### src/rtl/attn_dot_score.sv
// Streaming signed dot product of NFEAT interleaved Q/K pairs, scaled by >>>SHIFT and saturated to OUT_W.
// Latency: score valid the cycle after the last k beat is accepted; one score per 2*NFEAT accepted beats.
// Backpressure: holds the score while out_rdy=0 and stalls input; an output handshake can overlap the next q0.
module attn_dot_score #(
   parameter int DATA_W = 8,
   parameter int NFEAT  = 4,
   parameter int SHIFT  = 9,
   parameter int OUT_W  = 8
) (
   input  logic              clk,
   input  logic              rst_n,
   input  logic              clear,
   input  logic [DATA_W-1:0] in_data,
   input  logic              in_vld,
   output logic              in_rdy,
   output logic [OUT_W-1:0]  out_data,
   output logic              out_vld,
   input  logic              out_rdy,
   output logic              out_sat
);

   // Accumulator is sized so NFEAT full-precision products can never overflow it.
   localparam int ACC_W  = 2*DATA_W + $clog2(NFEAT);
   localparam int PROD_W = 2*DATA_W;
   localparam int CNT_W  = $clog2(NFEAT);
   localparam logic [CNT_W-1:0] L_LAST = CNT_W'(NFEAT-1);
   localparam logic signed [ACC_W-1:0] L_SMAX = ACC_W'((64'sd1 <<< (OUT_W-1)) - 64'sd1);
   // Two's complement: ~max == -max-1 == most negative OUT_W value.
   localparam logic signed [ACC_W-1:0] L_SMIN = ~L_SMAX;

   typedef enum logic [1:0] {
      Q_BEAT = 2'd0,
      K_BEAT = 2'd1,
      OUT    = 2'd2
   } state_t;

   state_t                   r_state;
   logic [CNT_W-1:0]         r_feat_cnt;
   logic signed [ACC_W-1:0]  r_acc;
   logic [DATA_W-1:0]        r_q;
   logic [OUT_W-1:0]         r_out_data;
   logic                     r_out_vld;
   logic                     r_out_sat;

   logic signed [PROD_W-1:0] w_prod;
   logic signed [ACC_W-1:0]  w_sum;
   logic signed [ACC_W-1:0]  w_scaled;
   logic                     w_hi;
   logic                     w_lo;
   logic [OUT_W-1:0]         w_sat_data;
   logic                     w_in_fire;

   // Product, running sum and the scaled/saturated view of the sum, used on the final k beat.
   always_comb begin
      w_prod     = $signed(r_q) * $signed(in_data);
      w_sum      = r_acc + {{(ACC_W-PROD_W){w_prod[PROD_W-1]}}, w_prod};
      w_scaled   = w_sum >>> SHIFT;
      w_hi       = (w_scaled > L_SMAX);
      w_lo       = (w_scaled < L_SMIN);
      w_sat_data = w_hi ? L_SMAX[OUT_W-1:0] :
                   w_lo ? L_SMIN[OUT_W-1:0] : w_scaled[OUT_W-1:0];
   end

   // Input is ready unless a score is stuck waiting downstream; clear blocks all transfers.
   always_comb begin
      in_rdy    = ((r_state != OUT) || out_rdy) && !clear;
      w_in_fire = in_vld && in_rdy;
   end

   // Beat-sequencing FSM with registered score outputs.
   always_ff @(posedge clk) begin
      if (!rst_n) begin
         r_state    <= Q_BEAT;
         r_feat_cnt <= '0;
         r_acc      <= '0;
         r_q        <= '0;
         r_out_data <= '0;
         r_out_vld  <= 1'b0;
         r_out_sat  <= 1'b0;
      end else if (clear) begin
         // Abort: drop partial vector and any pending score; out_data keeps its last value.
         r_state    <= Q_BEAT;
         r_feat_cnt <= '0;
         r_acc      <= '0;
         r_out_vld  <= 1'b0;
         r_out_sat  <= 1'b0;
      end else begin
         case (r_state)
            Q_BEAT: begin
               if (w_in_fire) begin
                  r_q     <= in_data;
                  r_state <= K_BEAT;
               end
            end
            K_BEAT: begin
               if (w_in_fire) begin
                  r_acc <= w_sum;
                  if (r_feat_cnt == L_LAST) begin
                     r_feat_cnt <= '0;
                     r_state    <= OUT;
                     r_out_vld  <= 1'b1;
                     r_out_data <= w_sat_data;
                     r_out_sat  <= w_hi || w_lo;
                  end else begin
                     r_feat_cnt <= r_feat_cnt + CNT_W'(1);
                     r_state    <= Q_BEAT;
                  end
               end
            end
            OUT: begin
               if (out_rdy) begin
                  r_out_vld <= 1'b0;
                  r_acc     <= '0;
                  // A beat in the handshake cycle is q0 of the next vector: no bubble.
                  if (in_vld) begin
                     r_q     <= in_data;
                     r_state <= K_BEAT;
                  end else begin
                     r_state <= Q_BEAT;
                  end
               end
            end
            default: begin
               r_state <= Q_BEAT;
            end
         endcase
      end
   end

   assign out_data = r_out_data;
   assign out_vld  = r_out_vld;
   assign out_sat  = r_out_sat;

endmodule

### config.mk
export PLATFORM = ihp-sg13g2
export DESIGN_NAME = attn_dot_score
export DESIGN_NICKNAME = d
export VERILOG_FILES = /design/src/rtl/attn_dot_score.sv
export SDC_FILE = /design/constraint.sdc
export NUM_CORES = 1
export LEC_CHECK = 0
export BUFFER_PORTS_ARGS = -buffer_cell sg13g2_buf_2
export CAP_MARGIN = 5
export CORE_MARGIN = 17
export CORE_UTILIZATION = 31
export CTS_CLUSTER_DIAMETER = 80
export DETAILED_ROUTE_END_ITERATION = 12
export GPL_ROUTABILITY_DRIVEN = 0
export GPL_TIMING_DRIVEN = 0
export PLACE_DENSITY = 0.54
export SLEW_MARGIN = 10
export SYNTH_ARGS = -nofsm -noshare
export SYNTH_HDL_FRONTEND = slang
export SYNTH_SLANG_ARGS = --single-unit
### constraint.sdc
create_clock -name clk -period 6.6 [get_ports clk]
set_input_delay 0.33 -clock clk [delete_from_list [all_inputs] [get_ports clk]]
set_output_delay 0.33 -clock clk [all_outputs]
set_load 0.03 [all_outputs]
==> results.py, run 1 <==
metrics = {
    "outcome": {
        "status": "complete, no violations",
    },
    "critical_path": {
        "cp_slowest_cell": "nand4_1",
        "crit_buf_inv": 6,
        "cp_data_arrival_time_ns": 5.12,
        "crit_top_cell": "o21ai_1",
        "max_stage_delay_ns": 0.30,
        "startpoint_type": "flop",
        "critPathTopFamily": "compound AO/OA/AOI/OAI gates",
        "setup.worst_path.class": "reg2reg",
        "cp.required_ns": 6.65,
        "cp-end-kind": "flop",
        "crit_fanout": 8,
    },
    "yosys": {
        "syn_area_sq_um": 11700,
        "synthCells": 1002,
        "synth_compound_area_frac": 0.241,
        "ys_dominant_reg_cell": "dfrbpq_1",
        "synth_most_common_cell": "nand2_1",
        "yosys-top-cells-area": "dfrbpq_1, xnor2_1, o21ai_1",
        "synthesis.yosys.warnings": 1,
        "synthMuxAreaShare": 0.0140,
        "avgSynthCellArea_sq_um": 11.7,
        "synth.ff_latch_count": 40,
        "synthSimpleGateAreaFrac": 0.309,
        "synthXorXnorAreaFrac": 0.164,
        "yosysSeqAreaShare": 0.167,
        "netlist.area_leader.share": 0.167,
        "synth_comb_area_leader": "simple AND/OR/NAND/NOR gates",
        "ys_top_cells_by_count": "nand2_1, o21ai_1, nor2_1",
        "ys_types": 36,
        "synth_top_cell_by_area": "dfrbpq_1",
    },
    "pwr": {
        "leakagePower_nw": 1530,
        "power_density_nw_per_um2": 66.1,
        "vdd_ir_drop_max_v": 0.00112,
    },
    "floorplan": {
        "fp.coreArea_sq_um": 36700,
        "start_util": 0.319,
        "dieArea_sq_um": 52100,
        "io_pins": 24,
        "die_w_um": 228,
        "dieHeight_um": 228,
        "nWellTaps": 0,
        "rows": 50,
    },
    "drt": {
        "avgViaCountPerCell": 6.18,
        "drt-initial-drc-count": 385,
        "drc_errors": 0,
        "post_drt_wl_per_cell_um": 23.8,
        "first_pass_iters": 5,
        "drtAntennaViolNets": 0,
        "vias": 6888,
        "wl_um": 26500,
    },
    "layout": {
        "nets": 1129,
        "num_antenna_cells": 0,
        "seqCellArea_sq_um": 1960,
        "final_util": 0.346,
        "multi_input_area_sq_um": 8520,
        "areaGrowthSynthToFinish_pct": 8.43,
        "fill_cells": 2544,
        "drive_above_1_share": 0.0673,
    },
    "cts": {
        "path_clk_slew_ns": 0.03,
        "post-cts-setup-buffers": 0,
        "cts_max_path_buffers": 2,
        "clock_tree.root_cell": "buf_8",
        "cts_buffers": 9,
        "cts_resized": 0,
        "cts_max_level": 3,
        "ctsHoldBuffers": 0,
        "cts_tree": "done",
        "clock_sinks": 40,
        "clk_latency_ns": 0.18,
    },
    "min_path": {
        "min_path_type": "reg2reg",
    },
    "global_route": {
        "grt-ovfl-total": 0,
        "grt_pass1_vias": 6708,
        "grtUsageTotal": 0.0675,
        "antenna_found_initial": 0,
        "grt_pass1_wl_um": 42100,
        "grt_start_max_net_pins": 9,
    },
    "timing": {
        "drv_fanout": 0,
        "fmax_ghz": 0.197,
        "period_share": 0.768,
        "relSlewSlack": 0.855,
        "finalSetupViolCount": 0,
        "hold_viol_final": 0,
        "fin_setup_tns_ns": 0,
        "grt_setup_unrepaired": "false",
        "final_max_slew_viol_count": 0,
        "finalCriticalPeriod_ns": 5.07,
        "clock_skew_ns": 0.00460,
        "worst_pin_slew_ns": 0.362,
    },
    "flow_run": {
        "drv_cap": 0,
    },
    "placed_design": {
        "dp_hpwl_um": 21900,
        "portBuffers": 15,
    },
}
==> worst paths after layout <==
check	startpoint	to	slack, ns	cells past startpoint
hold / removal	out_vld	out_vld	0.30	2
setup / recovery	r_q[3]	out_data[4]	1.53	28
setup reg to reg	r_q[3]	out_data[4]	1.53	28
hold reg to reg	out_vld	out_vld	0.30	2
==> flip-flops by register name, indices dropped and copies added (netlist names) <==
signal,cells
out_vld,1
out_sat,1
r_acc,18
out_data,8
r_state,2
r_q,8
r_feat_cnt,2
==> cell families after synthesis <==
kind of cell / Yosys count
buf+inv: 120
compound gates: 277
xor+xnor: 132
flops: 40
mux: 9
simple gates: 423
other cells: 1
==> layout make-up <==
class,count,area share
multi-input cells,841,0.671
flip-flops and latches,40,0.154
plain buffers,79,0.0782
repair buffers,64,0.0387
tie cells,40,0.0229
inverters,41,0.0177
clock buffers,9,0.0167
==> routing by layer <==
metal	up-vias	track usage	routed length [um]
Metal1	3640	-	-
Metal2	3112	0.165	13900
Metal3	136	0.110	11800
Metal4	0	0.000753	806
Metal5	-	0	0
==> report_power, final <==
group	total [mW]	switching [mW]	internal [mW]
Sequential	0.334	0.00143	0.333
Combinational	0.336	0.201	0.135
Clock	0.169	0.0677	0.100
==> cells in the final DEF, fill, tap and decap left out <==
| cell type | count |
|---|---|
| nand2_1 | 125 |
| o21ai_1 | 107 |
| nor2_1 | 97 |
| buf_1 | 90 |
| xnor2_1 | 88 |
| a21oi_1 | 79 |
| xor2_1 | 44 |
| inv_1 | 40 |
| dfrbpq_1 | 40 |
| tiehi | 40 |
| a22oi_1 | 38 |
| and2_1 | 36 |
| nand2b_1 | 33 |
| buf_2 | 29 |
| a21o_1 | 26 |
| nand3_1 | 24 |
| buf_8 | 23 |
| nand4_1 | 23 |
| a221oi_1 | 23 |
| nor2b_1 | 19 |
| nor3_1 | 16 |
| or2_1 | 11 |
| mux2_1 | 9 |
| buf_4 | 7 |
| nand3b_1 | 7 |
| nand2_2 | 6 |
| and4_1 | 6 |
| and3_1 | 5 |
| or3_1 | 5 |
| a21oi_2 | 4 |
| nor4_1 | 4 |
| or4_1 | 4 |
| buf_16 | 3 |
| nor2_2 | 1 |
| inv_2 | 1 |
| nor3_2 | 1 |
==> worst reg2reg max path, delay by kind of cell, from the launching register on <==
family / cells / stage delay [ns]
AO/OA/AOI/OAI: 14 / 2.14
XOR/XNOR: 5 / 1.05
buffers and inverters: 6 / 0.85
flip-flops: 1 / 0.19
AND/OR/NAND/NOR: 3 / 0.74
==> metrics by stage <==
step / cells / hold slack (ns) / cell area [sq um] / power, mW / setup slack (ns)
3_3_place_gp: 1056 / 0.292 / 12100 / 0.661 / 1.95
2_1_floorplan: 1041 / 0.307 / 12000 / 0.600 / 2.84
3_5_place_dp: 1105 / 0.298 / 12500 / 0.672 / 1.46
5_1_grt: 1114 / 0.318 / 12700 / 0.890 / 1.05
4_1_cts: 1114 / 0.306 / 12700 / 0.842 / 1.55
6_report: 1114 / 0.301 / 12700 / 0.839 / 1.53
(Power assumes the default switching activity.)
==> run 2: changes to the inputs <==
--- a/config.mk
+++ b/config.mk
@@ -13,7 +13,7 @@
 export DETAILED_ROUTE_END_ITERATION = 12
 export GPL_ROUTABILITY_DRIVEN = 0
 export GPL_TIMING_DRIVEN = 0
-export PLACE_DENSITY = 0.54
+export PLACE_DENSITY = 0.55
 export SLEW_MARGIN = 10
 export SYNTH_ARGS = -nofsm -noshare
 export SYNTH_HDL_FRONTEND = slang
==> constraint.sdc (replaced) <==
create_clock -name clk -period 4.1 [get_ports clk]
set_input_delay 0.205 -clock clk [delete_from_list [all_inputs] [get_ports clk]]
set_output_delay 0.205 -clock clk [all_outputs]
set_load 0.03 [all_outputs]
==> results.py, run 2 (synthesized netlist as in run 1, its figures left out) <==
metrics = {
    "pwr": {
        "vdd_ir_drop_max_v": 0.00143,
        "leakagePower_nw": 1480,
        "power_density_nw_per_um2": 104,
        "p_total_mw": 1.44,
    },
    "critical_path": {
        "reg2reg_to": "out_data[7]",
        "cp.required_ns": 4.15,
        "cp-end-kind": "flop",
        "cp_slowest_cell": "a221oi_1",
        "reg2reg_depth": 30,
        "cp-startpoint": "r_q[2]",
        "max_stage_delay_ns": 0.22,
        "timing.rr.start": "r_q[2]",
        "cp-endpoint": "out_data[7]",
        "crit_fanout": 8,
        "setup.worst_path.class": "reg2reg",
        "rrSetupSlack_ns": 0.07,
        "cp_data_arrival_time_ns": 4.08,
        "startpoint_type": "flop",
    },
    "placed_design": {
        "portBuffers": 15,
        "dp_hpwl_um": 21500,
    },
    "cts": {
        "cts_max_path_buffers": 2,
        "clk_latency_ns": 0.17,
        "cts_tree": "done",
        "clock_sinks": 40,
        "path_clk_slew_ns": 0.03,
        "clock_tree.root_cell": "buf_8",
        "cts_buffers": 9,
        "cts_max_level": 3,
        "ctsHoldBuffers": 0,
    },
    "drt": {
        "wl_um": 27400,
        "drtAntennaViolNets": 0,
        "first_pass_iters": 5,
        "post_drt_wl_per_cell_um": 22.8,
        "vias": 7307,
        "avgViaCountPerCell": 6.07,
        "drc_errors": 0,
        "drt-initial-drc-count": 376,
    },
    "layout": {
        "drive_above_1_share": 0.124,
        "seqCellArea_sq_um": 1960,
        "final_util": 0.376,
        "mostFrequentLayoutCell": "buf_1",
        "top_register": "r_acc",
        "largest_reg_flops": 18,
        "areaGrowthSynthToFinish_pct": 17.8,
        "multi_input_area_sq_um": 8650,
        "fill_cells": 2506,
        "final_cell_mix": "buf_1, nand2_1, o21ai_1, nor2_1, xnor2_1",
        "num_antenna_cells": 0,
        "nets": 1218,
    },
    "flow_run": {
        "drv_cap": 0,
    },
    "timing": {
        "period_share": 0.983,
        "finalSetupViolCount": 0,
        "finalCriticalPeriod_ns": 4.03,
        "final_max_slew_viol_count": 0,
        "hold_viol_final": 0,
        "relSlewSlack": 0.858,
        "drv_fanout": 0,
        "grt_setup_unrepaired": "true",
        "worst_pin_slew_ns": 0.356,
        "fmax_ghz": 0.248,
        "clock_skew_ns": 0.00504,
    },
    "global_route": {
        "grt_pass1_wl_um": 43600,
        "grt-ovfl-total": 0,
        "grtUsageTotal": 0.0691,
        "antenna_found_initial": 0,
        "grt_start_max_net_pins": 9,
        "grt_pass1_vias": 7070,
    },
    "min_path": {
        "min_path_type": "in2reg",
    },
    "floorplan": {
        "io_pins": 24,
        "fp.coreArea_sq_um": 36700,
        "dieArea_sq_um": 52100,
        "start_util": 0.319,
        "dieHeight_um": 228,
        "die_w_um": 228,
        "nWellTaps": 0,
        "rows": 50,
    },
    "outcome": {
        "status": "complete, no violations",
    },
}
==> run 2: cell count changes in the layout (fill, tap and decap cells not counted), moves of 5 or more <==
cell     delta
a21oi_2    +10
buf_4       +5
buf_8       +9
nand2_2     +8
buf_2      +29
a21oi_1    -10
nand2_1     -8
buf_1      +44
==> run 2: layer usage <==
| layer | wire length, um | vias to the layer above | track usage |
|---|---|---|---|
| Metal2 | 14500 | 3274 | 0.171 |
| Metal1 | - | 3820 | - |
| Metal4 | 1370 | 5 | 0.00335 |
| Metal5 | 54 | - | 0 |
| Metal3 | 11500 | 208 | 0.109 |
==> run 2: layout make-up <==
class                      count  area share
timing repair buffer         156       0.103
clock buffer                   9      0.0154
tie                           40      0.0211
sequential                    40       0.142
multi-input combinational    841       0.628
buffer                        76      0.0740
inverter                      41      0.0166
==> run 2: where the power goes <==
part,switching [mW],internal [mW]
logic,0.353,0.279
clock network,0.107,0.161
registers,0.00209,0.536
==> run 2: timing repair <==
item,in CTS,in global routing
pin swaps,38,63
cloned,0,0
setup buffers,60,32
endpoints found under the setup margin,14,12
gates resized for setup,45,42
==> run 2: how the worst min path moves through the flow <==
| stage | start | endpoint | slack, ns | cells past startpoint |
|---|---|---|---|---|
| 2_1_floorplan | r_acc[11] | r_acc[11] | 0.31 | 2 |
| 3_3_place_gp | out_data[7] | out_data[7] | 0.29 | 2 |
| 3_5_place_dp | out_data[7] | out_data[7] | 0.30 | 2 |
| 4_1_cts | out_rdy | r_state[0] | 0.24 | 3 |
| 5_1_grt | out_rdy | r_state[0] | 0.26 | 3 |
| 6_report | out_rdy | r_state[0] | 0.26 | 3 |
==> run 2: worst max-delay path, delay by kind of cell (launching register included) <==
| family | cells | cell delay (ns) |
|---|---|---|
| DFF | 1 | 0.19 |
| AOI/OAI and AO/OA | 13 | 1.62 |
| xor gates and xnor gates | 3 | 0.43 |
| and+or+nand+nor | 6 | 0.76 |
| buffers and inverters | 8 | 0.90 |
==> run 2: stage by stage <==
| stage | cells | instance area [sq um] | setup WS, ns | TNS, ns | hold WS, ns |
|---|---|---|---|---|---|
| after floorplan | 1041 | 12000 | 0.466 | 0 | 0.307 |
| after global placement | 1056 | 12100 | -0.400 | -3.80 | 0.292 |
| after detailed placement | 1105 | 12500 | -0.913 | -9.42 | 0.304 |
| after CTS | 1173 | 13300 | 0.00584 | 0 | 0.241 |
| after global routing | 1203 | 13800 | -0.255 | -2.21 | 0.264 |
| final | 1203 | 13800 | 0.0697 | 0 | 0.261 |
==> run 3: changes to the inputs <==
--- a/config.mk
+++ b/config.mk
@@ -13,7 +13,8 @@
 export DETAILED_ROUTE_END_ITERATION = 12
 export GPL_ROUTABILITY_DRIVEN = 0
 export GPL_TIMING_DRIVEN = 0
-export PLACE_DENSITY = 0.55
+export PLACE_DENSITY = 0.5
+export SETUP_SLACK_MARGIN = 0.15
 export SLEW_MARGIN = 10
 export SYNTH_ARGS = -nofsm -noshare
 export SYNTH_HDL_FRONTEND = slang
==> results.py, run 3 (synthesized netlist as in run 1, its figures left out) <==
metrics = {
    "flow_run": {
        "drv_cap": 0,
    },
    "floorplan": {
        "fp.coreArea_sq_um": 36700,
        "start_util": 0.319,
        "die_w_um": 228,
        "nWellTaps": 0,
        "dieArea_sq_um": 52100,
        "io_pins": 24,
        "dieHeight_um": 228,
        "rows": 50,
    },
    "pwr": {
        "pwr-share-comb": 0.450,
        "leakagePower_nw": 1460,
        "seq_power_share": 0.365,
        "switchingPower_mw": 0.474,
        "vdd_ir_drop_max_v": 0.00195,
        "netSwitchingFraction": 0.322,
        "p_total_mw": 1.47,
        "p_int_mw": 0.998,
        "power_density_nw_per_um2": 105,
        "power_frac_clock": 0.185,
    },
    "global_route": {
        "grt_pass1_wl_um": 45200,
        "grt_start_max_net_pins": 9,
        "gr-usage-metal3": 0.122,
        "antenna_found_initial": 0,
        "grtUsageTotal": 0.0725,
        "grt_use_metal2": 0.172,
        "busiest_layer": "Metal2",
        "grt-ovfl-total": 0,
        "grt_pass1_vias": 7228,
        "use_metal4": 0.00134,
    },
    "layout": {
        "nets": 1250,
        "design_area_sq_um": 14000,
        "mostFrequentLayoutCell": "buf_1",
        "drive_above_1_share": 0.128,
        "final_cell_mix": "buf_1, nand2_1, o21ai_1, nor2_1, xnor2_1",
        "largest_reg_flops": 18,
        "top_register": "r_acc",
        "areaGrowthSynthToFinish_pct": 20.0,
        "num_antenna_cells": 0,
        "fin_cells": 1235,
    },
    "critical_path": {
        "cp-endpoint": "r_acc[17]",
        "cp-startpoint": "in_data[3]",
        "cp_slowest_cell": "xnor2_1",
        "timing.rr.start": "r_q[3]",
        "crit_top_cell": "buf_1",
        "cp-end-kind": "flop",
        "rrSetupSlack_ns": 0.10,
        "setup.worst_path.class": "in2reg",
        "crit_fanout": 8,
        "cp.required_ns": 4.15,
        "max_stage_delay_ns": 0.18,
        "cp_data_arrival_time_ns": 4.05,
        "reg2reg_to": "r_acc[17]",
        "reg2reg_depth": 35,
        "startpoint_type": "primary input",
    },
    "outcome": {
        "status": "complete, no violations",
    },
    "timing": {
        "grt_setup_unrepaired": "true",
        "fin_setup_tns_ns": 0,
        "clock_skew_ns": 0.00292,
        "final_max_slew_viol_count": 0,
        "finalCriticalPeriod_ns": 4.00,
        "drv_fanout": 0,
        "fmax_ghz": 0.250,
        "period_share": 0.975,
        "hold_viol_final": 0,
        "finalSetupViolCount": 0,
        "fin_ws_ns": 0.104,
        "relSlewSlack": 0.866,
        "worst_pin_slew_ns": 0.336,
    },
    "cts": {
        "cts_buffers": 9,
        "cts_max_path_buffers": 2,
        "cts_tree": "done",
        "ctsHoldBuffers": 0,
        "clock_sinks": 40,
        "cts_max_level": 3,
        "clock_tree.root_cell": "buf_8",
        "path_clk_slew_ns": 0.03,
        "clk_latency_ns": 0.18,
    },
    "drt": {
        "post_drt_wl_per_cell_um": 23.2,
        "drtAntennaViolNets": 0,
        "avgViaCountPerCell": 5.92,
        "drt-initial-drc-count": 438,
        "wl_um": 28600,
        "vias": 7308,
        "first_pass_iters": 5,
        "drc_errors": 0,
    },
    "placed_design": {
        "dp.cells": 1105,
        "dp_hpwl_um": 22300,
        "placed_area_sq_um": 12500,
        "pre_cts_ws_ns": -0.994,
        "portBuffers": 15,
    },
    "min_path": {
        "min_path_type": "in2reg",
    },
}
-- run 3: stage by stage --
stage                     hold WS, ns  utilization
after floorplan                 0.307            -
after global placement          0.287        0.331
after detailed placement        0.290        0.341
after CTS                       0.243        0.375
after global routing            0.265        0.383
final                           0.257        0.383
-- run 3: metal layers --
layer,vias to the layer above,wire [um]
Metal1,3874,-
Metal2,3259,14700
Metal5,-,49
Metal3,171,12800
Metal4,4,1040
-- run 3: cell type report --
class                           count  area [sq um]
Fill cell                        2517         22600
Multi-Input combinational cell    841          8630
Sequential cell                    40          1960
Timing Repair Buffer              185          1700
Buffer                             79          1030
Tie cell                           40           290
Inverter                           41           227
Clock buffer                        9           212
-- run 3: power by group through the flow --
stage	sequential [mW]	combinational, mW	clock (mW)
final	0.538	0.663	0.272
after global routing	0.537	0.732	0.297
after CTS	0.537	0.632	0.282
after detailed placement	0.543	0.542	0
after global placement	0.542	0.527	0
after floorplan	0.542	0.423	0
-- run 3: how the worst min path moves through the flow --
stage,from,end,slack [ns],depth (start not counted)
finish,out_rdy,r_state[0],0.26,3
global route,out_rdy,r_state[0],0.26,3
CTS,out_rdy,r_state[0],0.24,3
detailed placement,out_sat,out_sat,0.29,2
global placement,out_sat,out_sat,0.29,2
floorplan,r_acc[11],r_acc[11],0.31,2
-- run 3: worst max-delay path: cells and delay by family --
family / cells / cell delay [ns]
xor gates and xnor gates: 5 / 0.71
and+or+nand+nor: 4 / 0.33
buffers and inverters: 21 / 1.86
AOI/OAI and AO/OA: 8 / 0.94
-- run 3: what timing repair did --
item                                    4_1_cts  5_1_grt
resized for setup                            69       23
setup buffers                                98       23
pin swaps                                    57       51
endpoints found under the setup margin       15       14
gates cloned                                  0        0
